## src/rtl/field_deconcatenator_if.sv

```systemverilog
// Bundle of the serial input link and the parallel field output of the deconcatenator.
// The slave modport is the deconcatenator's view; the master modport is its environment's view.
interface field_deconcatenator_if #(
  parameter int A_W = 1,
  parameter int B_W = 3,
  parameter int C_W = 4
);
  logic           sin;
  logic           sin_valid;
  logic           sin_sync;
  logic [A_W-1:0] a_out;
  logic [B_W-1:0] b_out;
  logic [C_W-1:0] c_out;
  logic           out_valid;
  logic           out_ready;
  logic           overflow;
  logic           ovf_clr;

  modport slave (
    input  sin, sin_valid, sin_sync, out_ready, ovf_clr,
    output a_out, b_out, c_out, out_valid, overflow
  );

  modport master (
    output sin, sin_valid, sin_sync, out_ready, ovf_clr,
    input  a_out, b_out, c_out, out_valid, overflow
  );
endinterface

```

## src/rtl/field_deconcatenator.sv

```systemverilog
// Serial-to-parallel splitter: collects an MSB-first {a, b, c} frame one bit per valid
// cycle and presents the fields through a one-entry holding register with sticky overflow.
module field_deconcatenator #(
  parameter int A_W = 1,
  parameter int B_W = 3,
  parameter int C_W = 4
) (
  input  logic                    clk,
  input  logic                    rst_n,
  field_deconcatenator_if.slave   bus
);
  localparam int FW    = A_W + B_W + C_W;
  localparam int CNT_W = $clog2(FW + 1);

  typedef enum logic {HUNT, ASSEMBLE} state_t;

  state_t          r_state;
  logic [CNT_W-1:0] r_count;
  logic [FW-1:0]   r_shift;
  logic [A_W-1:0]  r_a;
  logic [B_W-1:0]  r_b;
  logic [C_W-1:0]  r_c;
  logic            r_valid;
  logic            r_ovf;

  logic             w_sync;
  logic             w_take;
  logic [FW-1:0]    w_shift_next;
  logic [CNT_W-1:0] w_count_next;
  logic             w_done;
  logic             w_load;
  logic             w_drop;

  // A sync bit always restarts at bit 0, so any partial frame is flushed from the shifter.
  assign w_sync       = bus.sin_valid && bus.sin_sync;
  assign w_take       = bus.sin_valid && ((r_state == ASSEMBLE) || w_sync);
  assign w_shift_next = w_sync ? {{(FW-1){1'b0}}, bus.sin} : {r_shift[FW-2:0], bus.sin};
  assign w_count_next = w_sync ? CNT_W'(1) : r_count + 1'b1;
  assign w_done       = w_take && (w_count_next == CNT_W'(FW));
  assign w_load       = w_done && (!r_valid || bus.out_ready);
  assign w_drop       = w_done && !w_load;

  always_ff @(posedge clk or negedge rst_n) begin
    if (!rst_n) begin
      r_state <= HUNT;
      r_count <= '0;
      r_shift <= '0;
      r_a     <= '0;
      r_b     <= '0;
      r_c     <= '0;
      r_valid <= 1'b0;
      r_ovf   <= 1'b0;
    end else begin
      if (w_take) begin
        r_state <= ASSEMBLE;
        r_shift <= w_shift_next;
        r_count <= w_done ? '0 : w_count_next;
      end

      // Drain and reload in the same cycle keeps full throughput with out_ready held high.
      if (w_load) begin
        r_a     <= w_shift_next[FW-1 -: A_W];
        r_b     <= w_shift_next[C_W +: B_W];
        r_c     <= w_shift_next[C_W-1:0];
        r_valid <= 1'b1;
      end else if (bus.out_ready) begin
        r_valid <= 1'b0;
      end

      if (w_drop) begin
        r_ovf <= 1'b1;
      end else if (bus.ovf_clr) begin
        r_ovf <= 1'b0;
      end
    end
  end

  assign bus.a_out     = r_a;
  assign bus.b_out     = r_b;
  assign bus.c_out     = r_c;
  assign bus.out_valid = r_valid;
  assign bus.overflow  = r_ovf;
endmodule
```

## src/flat_wrapper.sv

```systemverilog
// flat-port wrapper written by rule: the top's interface ports become plain ports
module field_deconcatenator_flat 
#(
  parameter int A_W = 1,
  parameter int B_W = 3,
  parameter int C_W = 4
)
  (clk, rst_n, bus_sin, bus_sin_valid, bus_sin_sync, bus_out_ready, bus_ovf_clr, bus_a_out, bus_b_out, bus_c_out, bus_out_valid, bus_overflow);
  field_deconcatenator_if #(.A_W(A_W), .B_W(B_W), .C_W(C_W)) bus_i ();
  input  logic clk;
  input  logic rst_n;
  input wire logic [$bits(bus_i.sin)-1:0] bus_sin;
  input wire logic [$bits(bus_i.sin_valid)-1:0] bus_sin_valid;
  input wire logic [$bits(bus_i.sin_sync)-1:0] bus_sin_sync;
  input wire logic [$bits(bus_i.out_ready)-1:0] bus_out_ready;
  input wire logic [$bits(bus_i.ovf_clr)-1:0] bus_ovf_clr;
  output wire logic [$bits(bus_i.a_out)-1:0] bus_a_out;
  output wire logic [$bits(bus_i.b_out)-1:0] bus_b_out;
  output wire logic [$bits(bus_i.c_out)-1:0] bus_c_out;
  output wire logic [$bits(bus_i.out_valid)-1:0] bus_out_valid;
  output wire logic [$bits(bus_i.overflow)-1:0] bus_overflow;
  assign bus_i.sin = bus_sin;
  assign bus_i.sin_valid = bus_sin_valid;
  assign bus_i.sin_sync = bus_sin_sync;
  assign bus_i.out_ready = bus_out_ready;
  assign bus_i.ovf_clr = bus_ovf_clr;
  assign bus_a_out = bus_i.a_out;
  assign bus_b_out = bus_i.b_out;
  assign bus_c_out = bus_i.c_out;
  assign bus_out_valid = bus_i.out_valid;
  assign bus_overflow = bus_i.overflow;
  field_deconcatenator #(.A_W(A_W), .B_W(B_W), .C_W(C_W)) u_core (.clk(clk), .rst_n(rst_n), .bus(bus_i));
endmodule
```

## config.mk

```make
export PLATFORM = ihp-sg13g2
export DESIGN_NAME = field_deconcatenator_flat
export DESIGN_NICKNAME = d
export VERILOG_FILES = /design/src/rtl/field_deconcatenator_if.sv /design/src/rtl/field_deconcatenator.sv /design/src/flat_wrapper.sv
export SDC_FILE = /design/constraint.sdc
export NUM_CORES = 1
export LEC_CHECK = 0
export BUFFER_PORTS_ARGS = -buffer_cell sg13g2_buf_4
export CAP_MARGIN = 15
export CORE_MARGIN = 22
export CORE_UTILIZATION = 35
export DETAILED_ROUTE_END_ITERATION = 8
export SETUP_SLACK_MARGIN = 0.3
export SLEW_MARGIN = 40
export SYNTH_ARGS = -nofsm -noshare
export SYNTH_HDL_FRONTEND = slang
export SYNTH_SLANG_ARGS = --single-unit
export TNS_END_PERCENT = 30
```

## constraint.sdc

```tcl
create_clock -name clk -period 1.42 [get_ports clk]
set_input_delay 0.355 -clock clk [delete_from_list [all_inputs] [get_ports clk]]
set_output_delay 0.355 -clock clk [all_outputs]
set_load 0.02 [all_outputs]
```

==> run summary, run 1 <==
DRT
--------------------------------------------------------------------------------------
Routed length per instance ..............................................      24.1 um
Number of optimization iterations in the first detailed-route pass ......            4
Via/cell ratio ..........................................................         5.78
Count of vias placed by the detailed router .............................          653
Total length of routed wires ............................................      2.73 mm
DRC marker count from the first detailed-route iteration ................           67
Final ANT Viol Nets .....................................................            0
DRC errors left .........................................................            0

FINAL LAYOUT
--------------------------------------------------------------------------------------
Fraction of layout cells with a size suffix above 1 .....................        0.221
Commonest cells after routing, fill and taps aside ...................... 22 x dfrbpq_1, 21 x buf_4, 11 x and2_1, 10 x o21ai_1, 9 x mux2_1
Count of inserted antenna diode cells ...................................            0
Final instance area .....................................................     2120 um2
Nets@finish .............................................................          120
Commonest non-fill, non-tap cell in the layout ..........................     dfrbpq_1
Area growth syn-to-layout ...............................................        19.5%
Non-Filler Instances ....................................................          113
Filler cell count .......................................................          276

TIMING
--------------------------------------------------------------------------------------
Part of the cycle the worst path needs ..................................        0.702
Worst-case clock skew ...................................................   0.00579 ns
Slew at the pin with the worst max-slew slack ...........................     0.269 ns
Fin. max-slew vios ......................................................            0
Achievable Freq .........................................................     1000 MHz
Headroom to the max-slew limit ..........................................        0.893
Final worst setup slack .................................................     0.423 ns
Number of endpoints with negative hold slack in the final report ........            0
Setup tns final .........................................................         0 ns
Final min period ........................................................     0.997 ns
Number of setup violations in the final report ..........................            0
Pins over their fanout limit ............................................            0
Worst hold margin .......................................................     0.273 ns
Unrepaired setup endpoints after global routing .........................        false

CLOCKING
--------------------------------------------------------------------------------------
Buffer depth of the longest clock path ..................................            2
Number of levels in the clock H-tree ....................................            2
Clk Latency, worst-skew pair ............................................      0.19 ns
Clk slew on worst S/H paths .............................................      0.05 ns
Number of hold buffers added after cts ..................................            0
Cts bufs inserted .......................................................            5
Clock tree from TritonCTS ...............................................         done
Clock tree root buffer cell .............................................        buf_4
TritonCTS Sinks .........................................................           22

GRT
--------------------------------------------------------------------------------------
Largest net degree at the start of global routing .......................            9
GR Overflow Total .......................................................            0
Wire length of the first global-routing pass ............................      4.42 mm
Initial antenna violation count .........................................            0
Aggregate global-route resource usage ...................................       0.0316
Number of global-route vias before repair ...............................          692

DIE
--------------------------------------------------------------------------------------
Core Footprint ..........................................................     4830 um2
Die area ................................................................    13300 um2
Number of top-level pins ................................................           17
Well tap count ..........................................................            0
Die Wd ..................................................................       115 um
Row Count ...............................................................           18
Starting density of the core ............................................        0.367
Die Ht ..................................................................       115 um

CRITICAL PATH
--------------------------------------------------------------------------------------
Crit path capture type ..................................................    flip-flop
CP max FO ...............................................................            8
Data required time at the worst endpoint ................................      1.49 ns
Data arrival time of the critical path ..................................      1.07 ns
Kind of critical path ...................................................   reg -> reg
Worst-path cell chain ................................................... nand3b_1 > nor4_2 > buf_2 > mux2_1
Max stage delay on crit path ............................................      0.22 ns
Register-to-register setup slack ........................................      0.42 ns
Kind of launch point of the worst setup path ............................    flip-flop
Slowest stage cell, crit path ...........................................     dfrbpq_1

SYNTHESIS
--------------------------------------------------------------------------------------
Sequential area share after synthesis ...................................        0.607
Post-Syn Instances ......................................................           86
Post-synthesis cell area ................................................     1770 um2
Register bit count reported by yosys ....................................           22
Net count after synthesis ...............................................           93
Number of distinct standard cells referenced by the synthesized netlist .           20
Synthesized area divided by synthesized cell count ......................     20.6 um2
Synthesis Warnings ......................................................            1

STATUS
--------------------------------------------------------------------------------------
Result of the run ....................................................... complete, no violations

PLACED DESIGN
--------------------------------------------------------------------------------------
Placed cell count .......................................................          106
Post-place setup slack ..................................................     0.192 ns
Buffers added on ports ..................................................           16
Post-place instance area ................................................     2040 um2
Final HPWL DP ...........................................................      2.11 mm
Routability cong. .......................................................        0.478

POWER
--------------------------------------------------------------------------------------
Total power per unit cell area ..........................................   602 nW/um2
Static Leakage ..........................................................       185 nW
IR Drop Worst-Case VDD ..................................................      2.00 mV

MIN PATH
--------------------------------------------------------------------------------------
Hold/Removal Path Class .................................................   reg -> reg

RUN
--------------------------------------------------------------------------------------
Maximum capacitance violations ..........................................            0

==> cell usage after synthesis <==
library cell	count	area share
a21o_1	3	0.021
a21oi_1	2	0.010
a22oi_1	3	0.018
and2_1	11	0.056
and3_1	2	0.014
and4_1	1	0.0082
buf_1	1	0.0041
dfrbpq_1	22	0.61
inv_1	2	0.0061
mux2_1	9	0.092
nand2_1	7	0.029
nand2_2	1	0.0061
nand2b_1	3	0.015
nand2b_2	1	0.0082
nand3b_1	2	0.014
nor2_1	2	0.0082
nor2b_1	2	0.010
nor4_2	1	0.012
o21ai_1	10	0.051
or3_1	1	0.0072
==> metrics by stage <==
stage	util	total power [mW]
final	0.439	1.28
after global routing	0.439	1.32
after CTS	0.438	1.29
after detailed placement	0.421	1.03
after global placement	0.421	1.02
after floorplan	-	0.967
==> cell families (layout without fill, tap and decap cells) <==
group,count (synthesis),count (layout),synth area share
mux,9,9,0.0920
simple gates,34,34,0.189
compound gates,18,18,0.101
flops,22,22,0.607
buf+inv,3,30,0.0102
==> area by class of cell <==
type / count / area, um2 / share of cell area
inverter: 2 / 10.9 / 0.00513
clock inverter: 2 / 10.9 / 0.00513
clock buffer: 5 / 72.6 / 0.0342
multi-input combinational: 61 / 679 / 0.320
timing repair buffer: 21 / 270 / 0.127
sequential: 22 / 1080 / 0.508
==> worst paths after layout <==
path                                               start                                to  depth (start not counted)
min                        u_core.r_count[3]$_DFFE_PN0P_     u_core.r_count[3]$_DFFE_PN0P_                          1
max in group asynchronous                          rst_n   u_core.bus.c_out[0]$_DFFE_PN0P_                          2
max                        u_core.r_count[1]$_DFFE_PN0P_   u_core.bus.b_out[0]$_DFFE_PN0P_                          4
min reg2reg                u_core.r_count[3]$_DFFE_PN0P_     u_core.r_count[3]$_DFFE_PN0P_                          1
max reg2reg                u_core.r_count[1]$_DFFE_PN0P_   u_core.bus.b_out[0]$_DFFE_PN0P_                          4
min in group asynchronous                          rst_n  u_core.bus.out_valid$_DFFE_PN0P_                          1
==> what timing repair did <==
item                                    4_1_cts  5_1_grt
resized for setup                             0        1
setup buffers                                 0        0
endpoints found under the setup margin        0        8
==> routing by layer <==
layer,wire length (um),vias up,track usage
Metal1,-,371,-
Metal4,8,0,0
Metal3,1200,4,0.0485
Metal5,0,-,0
Metal2,1520,278,0.0824
==> registers in the layout (all words and copies together) (netlist names) <==
signal,flops
u_core.bus.overflow,1
u_core.bus.a_out,1
u_core.r_state,1
u_core.bus.c_out,4
u_core.bus.b_out,3
u_core.bus.out_valid,1
u_core.r_shift,7
u_core.r_count,4
==> worst max-delay path, delay by kind of cell, from the launching register on <==
family	cells	cell delay, ns
simple gates	2	0.30
flops	1	0.22
mux	1	0.18
buf+inv	1	0.17
==> power by group <==
part / internal, mW / total, mW / switching, mW
Clock: 0.134 / 0.263 / 0.129
Combinational: 0.0575 / 0.107 / 0.0491
Sequential: 0.885 / 0.906 / 0.0213
(Power assumes the default switching activity.)
==> inputs of run 2 (changes only) <==
--- a/config.mk
+++ b/config.mk
@@ -5,6 +5,7 @@
 export SDC_FILE = /design/constraint.sdc
 export NUM_CORES = 1
 export LEC_CHECK = 0
+export ABC_AREA = 1
 export BUFFER_PORTS_ARGS = -buffer_cell sg13g2_buf_4
 export CAP_MARGIN = 15
 export CORE_MARGIN = 22
==> constraint.sdc (replaced) <==
create_clock -name clk -period 1.01 [get_ports clk]
set_input_delay 0.2525 -clock clk [delete_from_list [all_inputs] [get_ports clk]]
set_output_delay 0.2525 -clock clk [all_outputs]
set_load 0.02 [all_outputs]
==> run 2 against run 1 <==
- global-route usage grew 0.38 points
- flip-flop and latch count is the same
- core utilization grew 2.4 points
- routed wire length grew 18%
- sequential share of layout area shrank 5.2 points
- power grew 51%
- critical path depth grew 4
- via count grew 30%
- hold slack lost 0.062 ns
- combinational power grew 130%
- critical path type unchanged
==> run summary, run 2 <==
DIE
--------------------------------------------------------------------------------------
Starting density of the core ............................................        0.356
Die area ................................................................    13600 um2
Well tap count ..........................................................            0
Die Wd ..................................................................       117 um
Core Footprint ..........................................................     5170 um2
Number of top-level pins ................................................           17
Row Count ...............................................................           19
Die Ht ..................................................................       117 um

DRT
--------------------------------------------------------------------------------------
Metal3 layer wire length in the routed design ...........................      1.52 mm
Routed length per instance ..............................................      20.3 um
Metal2 wire length ......................................................      1.68 mm
Via/cell ratio ..........................................................         5.35
DR WL Metal4 ............................................................        21 um
Count of vias placed by the detailed router .............................          851
DRC marker count from the first detailed-route iteration ................           49
Number of optimization iterations in the first detailed-route pass ......            4
Final ANT Viol Nets .....................................................            0
Total length of routed wires ............................................      3.22 mm
DRC errors left .........................................................            0

CRITICAL PATH
--------------------------------------------------------------------------------------
Count of cells along the worst register-to-register path ................            8
Critical R2R Launch ..................................................... u_core.r_count[2]$_DFFE_PN0P_
Crit path capture type ..................................................    flip-flop
Register-to-register setup slack ........................................     0.007 ns
Data required time at the worst endpoint ................................      1.09 ns
Kind of critical path ...................................................   reg -> reg
Kind of launch point of the worst setup path ............................    flip-flop
Data arrival time of the critical path ..................................      1.08 ns
Worst setup path start .................................................. u_core.r_count[2]$_DFFE_PN0P_
CP max FO ...............................................................            6
R2R Path End ............................................................ u_core.bus.a_out$_DFFE_PN0P_

FINAL LAYOUT
--------------------------------------------------------------------------------------
Fraction of layout cells with a size suffix above 1 .....................        0.346
Filler cell count .......................................................          325
Count of inserted antenna diode cells ...................................            0
Commonest non-fill, non-tap cell in the layout ..........................      nand2_1
Area growth syn-to-layout ...............................................        30.2%
Commonest cells after routing, fill and taps aside ...................... 23 x nand2_1, 22 x buf_4, 15 x buf_1, 14 x dfrbpq_1
Final core utilization ..................................................        0.463
Nets@finish .............................................................          166
Number of flip-flops in the largest register ............................            7
Biggest register ........................................................ u_core.r_shift
Non-Filler Instances ....................................................          159

STATUS
--------------------------------------------------------------------------------------
Result of the run ....................................................... complete, no violations

TIMING
--------------------------------------------------------------------------------------
Setup tns final .........................................................         0 ns
Unrepaired setup endpoints after global routing .........................         true
Achievable Freq .........................................................      997 MHz
Headroom to the max-slew limit ..........................................        0.910
Final min period ........................................................      1.00 ns
Worst-case clock skew ...................................................   0.00306 ns
Pins over their fanout limit ............................................            0
Part of the cycle the worst path needs ..................................        0.993
Slew at the pin with the worst max-slew slack ...........................     0.226 ns
Number of endpoints with negative hold slack in the final report ........            0
Fin. max-slew vios ......................................................            0
Number of setup violations in the final report ..........................            0

CLOCKING
--------------------------------------------------------------------------------------
Clk Latency, worst-skew pair ............................................      0.19 ns
Buffer depth of the longest clock path ..................................            2
Clock tree root buffer cell .............................................        buf_4
TritonCTS Sinks .........................................................           22
Cts bufs inserted .......................................................            5
Clk slew on worst S/H paths .............................................      0.04 ns
Number of levels in the clock H-tree ....................................            2
Clock tree from TritonCTS ...............................................         done

MIN PATH
--------------------------------------------------------------------------------------
Hold/Removal Path Class .................................................    in -> reg
Number of cells on the worst hold path ..................................            2
Min-Delay Endpoint ...................................................... u_core.bus.overflow$_DFFE_PN0P_
Launch point of the worst hold path .....................................  bus_ovf_clr

SYNTHESIS
--------------------------------------------------------------------------------------
Sequential area share after synthesis ...................................        0.586
Synthesized-area fraction occupied by ao, oa, aoi and oai cells .........       0.0710
Register bit count reported by yosys ....................................           22
Count leader, synth .....................................................      nand2_1
Share of the synthesized netlist area taken by xor and xnor gates .......            0
Multiplexer share of the synthesized area ...............................            0
Number of distinct standard cells referenced by the synthesized netlist .           17
Simple-gate portion of the synthesized area .............................        0.295
Post-synthesis cell area ................................................     1840 um2
Synthesized area divided by synthesized cell count ......................     16.0 um2
Net count after synthesis ...............................................          122
Yosys top cell area share ...............................................        0.586
Synthesis Warnings ......................................................            1
Dominant combinational cell family by area after synthesis .............. simple AND/OR/NAND/NOR gates
Post-synth top cells .................................................... 31 x nand2_1, 22 x dfrbpq_1, 12 x nand3_1, 12 x o21ai_1
Leading register cell type out of synthesis .............................     dfrbpq_1
Post-Syn Instances ......................................................          115
Leading area contributor after synthesis ................................     dfrbpq_1
Synth area leaders ...................................................... dfrbpq_1 59%, nand2_1 12%, nand3_1 5.9%

PLACED DESIGN
--------------------------------------------------------------------------------------
Final HPWL DP ...........................................................      2.47 mm
Routability cong. .......................................................        0.511
Placed cell count .......................................................          148
Buffers added on ports ..................................................           16

RUN
--------------------------------------------------------------------------------------
Maximum capacitance violations ..........................................            0

GRT
--------------------------------------------------------------------------------------
Wire length of the first global-routing pass ............................      5.19 mm
Number of global-route vias before repair ...............................          911
Largest net degree at the start of global routing .......................            9
Initial antenna violation count .........................................            0
Aggregate global-route resource usage ...................................       0.0354
GR Overflow Total .......................................................            0

POWER
--------------------------------------------------------------------------------------
Static Leakage ..........................................................       184 nW
Cell internal power dissipation .........................................      1.58 mW
IR Drop Worst-Case VDD ..................................................      5.13 mV
Total power per unit cell area ..........................................   804 nW/um2
Power dissipated by switching net loads .................................       350 uW
Logic pwr share .........................................................        0.125
Sequential Power Share ..................................................        0.676
Switching Share .........................................................        0.182
Clock share of power ....................................................        0.199

==> run 2: cell count changes after synthesis, moves of 3 or more <==
cell / delta
nand2_1: +24
nand3_1: +12
a22oi_1: -3
and2_1: -11
nor2_1: +7
mux2_1: -9
nor2_2: +3
inv_1: +7
==> run 2: power by group through the flow <==
stage / Combinational [mW] / Clock [mW] / Sequential, mW
2_1_floorplan: 0.105 / 0 / 1.32
3_5_place_dp: 0.225 / 0 / 1.31
5_1_grt: 0.270 / 0.424 / 1.31
3_3_place_gp: 0.218 / 0 / 1.31
6_report: 0.241 / 0.383 / 1.30
4_1_cts: 0.240 / 0.393 / 1.29
==> run 2: layout make-up <==
type,count,area [um2],area share
sequential,22,1090,0.456
clock inverter,2,10.9,0.00455
clock buffer,5,72.6,0.0303
inverter,11,68.9,0.0288
multi-input combinational,80,702,0.293
timing repair buffer,39,448,0.187
==> run 2: through the flow <==
step / worst slack (ns) / area, um2 / total power, mW / hold slack [ns]
final: 0.00719 / 2400 / 1.93 / 0.211
after CTS: 0.0157 / 2360 / 1.93 / 0.210
after global placement: -0.0440 / 2230 / 1.52 / 0.279
after detailed placement: -0.0641 / 2230 / 1.53 / 0.281
after floorplan: 0.0552 / 1840 / 1.42 / 0.266
after global routing: -0.123 / 2400 / 2.00 / 0.213
==> run 2: worst max-delay path: stages, from the launching register on <==
cell and delay, ns:
dfrbpq_2 0.20, nand3_1 0.14, buf_1 0.12, nand3_1 0.06
nand2_2 0.06, nor2_2 0.08, buf_8 0.09, nand3_1 0.08
nand2_2 0.05
==> run 2: cells by family (layout without fill, tap and decap cells) <==
group                  after synthesis  count (layout)
AND/OR/NAND/NOR                     66              66
flip-flops                          22              22
AO/OA/AOI/OAI                       14              14
buffers and inverters               13              57
==> run 2: worst max-delay path by stage <==
stage | to | cells past startpoint | slack [ns]
2_1_floorplan | u_core.bus.a_out$_DFFE_PN0P_ | 9 | 0.06
3_5_place_dp | u_core.bus.a_out$_DFFE_PN0P_ | 10 | -0.06
6_report | u_core.bus.a_out$_DFFE_PN0P_ | 8 | 0.007
4_1_cts | u_core.bus.c_out[1]$_DFFE_PN0P_ | 9 | 0.02
3_3_place_gp | u_core.bus.c_out[2]$_DFFE_PN0P_ | 10 | -0.04
5_1_grt | u_core.bus.c_out[0]$_DFFE_PN0P_ | 9 | -0.12
==> run 2: layer usage <==
metal	track usage	share of wire	up-vias
Metal5	0	0	-
Metal4	0	0.0065	0
Metal3	0.0607	0.47	6
Metal2	0.0836	0.52	372
Metal1	-	-	473
==> run 2: timing repair <==
action	in CTS	in global routing
gates cloned	0	0
setup endpoints to repair	30	30
setup buffers	4	0
gates resized for setup	4	15
pin swaps	4	1
hold buffers	0	0
==> inputs of run 3 (changes only) <==
==> constraint.sdc (replaced) <==
create_clock -name clk -period 1.1 [get_ports clk]
set_input_delay 0.275 -clock clk [delete_from_list [all_inputs] [get_ports clk]]
set_output_delay 0.275 -clock clk [all_outputs]
set_load 0.02 [all_outputs]
==> run 3 against run 2 <==
- core utilization shrank 0.60 points
- flip-flop and latch count is the same
- critical endpoint is now u_core.bus.c_out[0]$_DFFE_PN0P_
- critical path depth grew 1
- first-iteration DRC count shrank 45%
- routed wire length grew 2.1%
- critical path type unchanged
- hold slack gained 0.029 ns
- setup slack gained 0.068 ns
- sequential share of layout area grew 0.67 points
- largest power group unchanged
==> run summary, run 3 (same netlist as run 2, synthesis figures left out) <==
STATUS
---------------------------------------------------------------------------------
Result of the run .................................................. complete, no violations

CLOCKING
---------------------------------------------------------------------------------
Clk slew on worst S/H paths ........................................      0.04 ns
Clk Latency, worst-skew pair .......................................      0.19 ns
Number of levels in the clock H-tree ...............................            2
TritonCTS Sinks ....................................................           22
Cts bufs inserted ..................................................            5
Buffer depth of the longest clock path .............................            2
Clock tree root buffer cell ........................................        buf_4
Number of hold buffers added after cts .............................            0
Clock tree from TritonCTS ..........................................         done

TIMING
---------------------------------------------------------------------------------
Number of endpoints with negative hold slack in the final report ...            0
Fin. max-slew vios .................................................            0
Achievable Freq ....................................................      976 MHz
Pins over their fanout limit .......................................            0
Part of the cycle the worst path needs .............................        0.931
Number of setup violations in the final report .....................            0
Headroom to the max-slew limit .....................................        0.936
Final min period ...................................................      1.02 ns
Slew at the pin with the worst max-slew slack ......................     0.160 ns
Unrepaired setup endpoints after global routing ....................         true
Final worst setup slack ............................................    0.0756 ns
Worst-case clock skew ..............................................   0.00351 ns

PLACED DESIGN
---------------------------------------------------------------------------------
Post-place setup slack .............................................   0.00191 ns
Post-place instance area ...........................................     2180 um2
Routability cong. ..................................................        0.510
Buffers added on ports .............................................           16
Final HPWL DP ......................................................      2.47 mm

DIE
---------------------------------------------------------------------------------
Die Ht .............................................................       117 um
Well tap count .....................................................            0
Die area ...........................................................    13600 um2
Row Count ..........................................................           19
Core Footprint .....................................................     5170 um2
Starting density of the core .......................................        0.356
Number of top-level pins ...........................................           17
Die Wd .............................................................       117 um

DRT
---------------------------------------------------------------------------------
Routed length per instance .........................................      21.5 um
Via/cell ratio .....................................................         5.42
Number of optimization iterations in the first detailed-route pass .            4
Total length of routed wires .......................................      3.29 mm
DRC errors left ....................................................            0
DRC marker count from the first detailed-route iteration ...........           27
Count of vias placed by the detailed router ........................          829
Final ANT Viol Nets ................................................            0

CRITICAL PATH
---------------------------------------------------------------------------------
Kind of critical path ..............................................   reg -> reg
Data arrival time of the critical path .............................      1.11 ns
CP max FO ..........................................................            8
Max stage delay on crit path .......................................      0.21 ns
Kind of launch point of the worst setup path .......................    flip-flop
Data required time at the worst endpoint ...........................      1.18 ns
Slowest stage cell, crit path ......................................     dfrbpq_2
Worst-path cell chain .............................................. nand3_1 > buf_2 > nand2_2 > nor2b_1 > nor2b_1 > nand3_1 > buf_4 > nand2_1 > nand2_1
Crit path capture type .............................................    flip-flop

POWER
---------------------------------------------------------------------------------
Power consumption ..................................................      1.77 mW
Total power per unit cell area .....................................   748 nW/um2
Static Leakage .....................................................       187 nW
IR Drop Worst-Case VDD .............................................      6.49 mV

FINAL LAYOUT
---------------------------------------------------------------------------------
Sequential cell area ...............................................     1090 um2
Area of the multi-input gates ......................................      717 um2
Commonest cells after routing, fill and taps aside ................. 22 x buf_4, 19 x nand2_1, 15 x nand2_2, 13 x dfrbpq_1
Number of flip-flops in the largest register .......................            7
Count of inserted antenna diode cells ..............................            0
Area growth syn-to-layout ..........................................        28.5%
Fraction of layout cells with a size suffix above 1 ................        0.379
Biggest register ................................................... u_core.r_shift
Nets@finish ........................................................          160
Filler cell count ..................................................          326
Commonest non-fill, non-tap cell in the layout .....................        buf_4
Final instance area ................................................     2360 um2

RUN
---------------------------------------------------------------------------------
Maximum capacitance violations .....................................            0

GRT
---------------------------------------------------------------------------------
Aggregate global-route resource usage ..............................       0.0346
Initial antenna violation count ....................................            0
Wire length of the first global-routing pass .......................      5.22 mm
Largest net degree at the start of global routing ..................            9
GR Overflow Total ..................................................            0
Number of global-route vias before repair ..........................          870

MIN PATH
---------------------------------------------------------------------------------
Hold/Removal Path Class ............................................    in -> reg

## run 3: critical path, delay by kind of cell, from the launching register on
family / cells / cell delay [ns]
and+or+nand+nor: 7 / 0.47
buffers and inverters: 2 / 0.26
DFF: 1 / 0.21
## run 3: worst paths after layout
kind | start | to | slack, ns | cells after the start
hold / removal | bus_ovf_clr | u_core.bus.overflow$_DFFE_PN0P_ | 0.24 | 2
hold reg to reg | u_core.bus.a_out$_DFFE_PN0P_ | u_core.bus.a_out$_DFFE_PN0P_ | 0.29 | 2
setup reg to reg | u_core.r_count[0]$_DFFE_PN0P_ | u_core.bus.c_out[0]$_DFFE_PN0P_ | 0.08 | 9
min in group asynchronous | rst_n | u_core.bus.c_out[0]$_DFFE_PN0P_ | 0.29 | 1
max in group asynchronous | rst_n | u_core.r_shift[5]$_DFFE_PN0P_ | 0.58 | 2
setup / recovery | u_core.r_count[0]$_DFFE_PN0P_ | u_core.bus.c_out[0]$_DFFE_PN0P_ | 0.08 | 9
## run 3: per-layer routing
layer	wire (um)	track usage	share of wire	vias up
Metal5	0	0	0	-
Metal4	16	0	0.0049	0
Metal3	1470	0.0550	0.45	6
Metal2	1800	0.0874	0.55	363
Metal1	-	-	-	460
## run 3: layout make-up
cell class              count  share of cell area
repair buffers             33               0.170
flip-flops and latches     22               0.463
clock buffers               5              0.0307
clock inverters             2             0.00460
inverters                  11              0.0292
multi-input cells          80               0.303
## run 3: power by group
group	switching, mW	internal [mW]
registers	0.0284	1.17
logic	0.115	0.0969
clock network	0.181	0.173
total	0.325	1.44
## run 3: stage by stage
step                utilization  cells  hold slack (ns)  setup TNS (ns)
floorplan                     -    115            0.266               0
global placement          0.421    143            0.280               0
detailed placement        0.421    143            0.280               0
CTS                       0.440    151            0.233               0
global route              0.457    153            0.236         -0.0823
finish                    0.457    153            0.240               0
## run 3: timing repair
| item | CTS | global route |
|---|---|---|
| setup buffers | 1 | 2 |
| pin swaps | 2 | 1 |
| gates resized for setup | 3 | 23 |
| endpoints found under the setup margin | 18 | 25 |
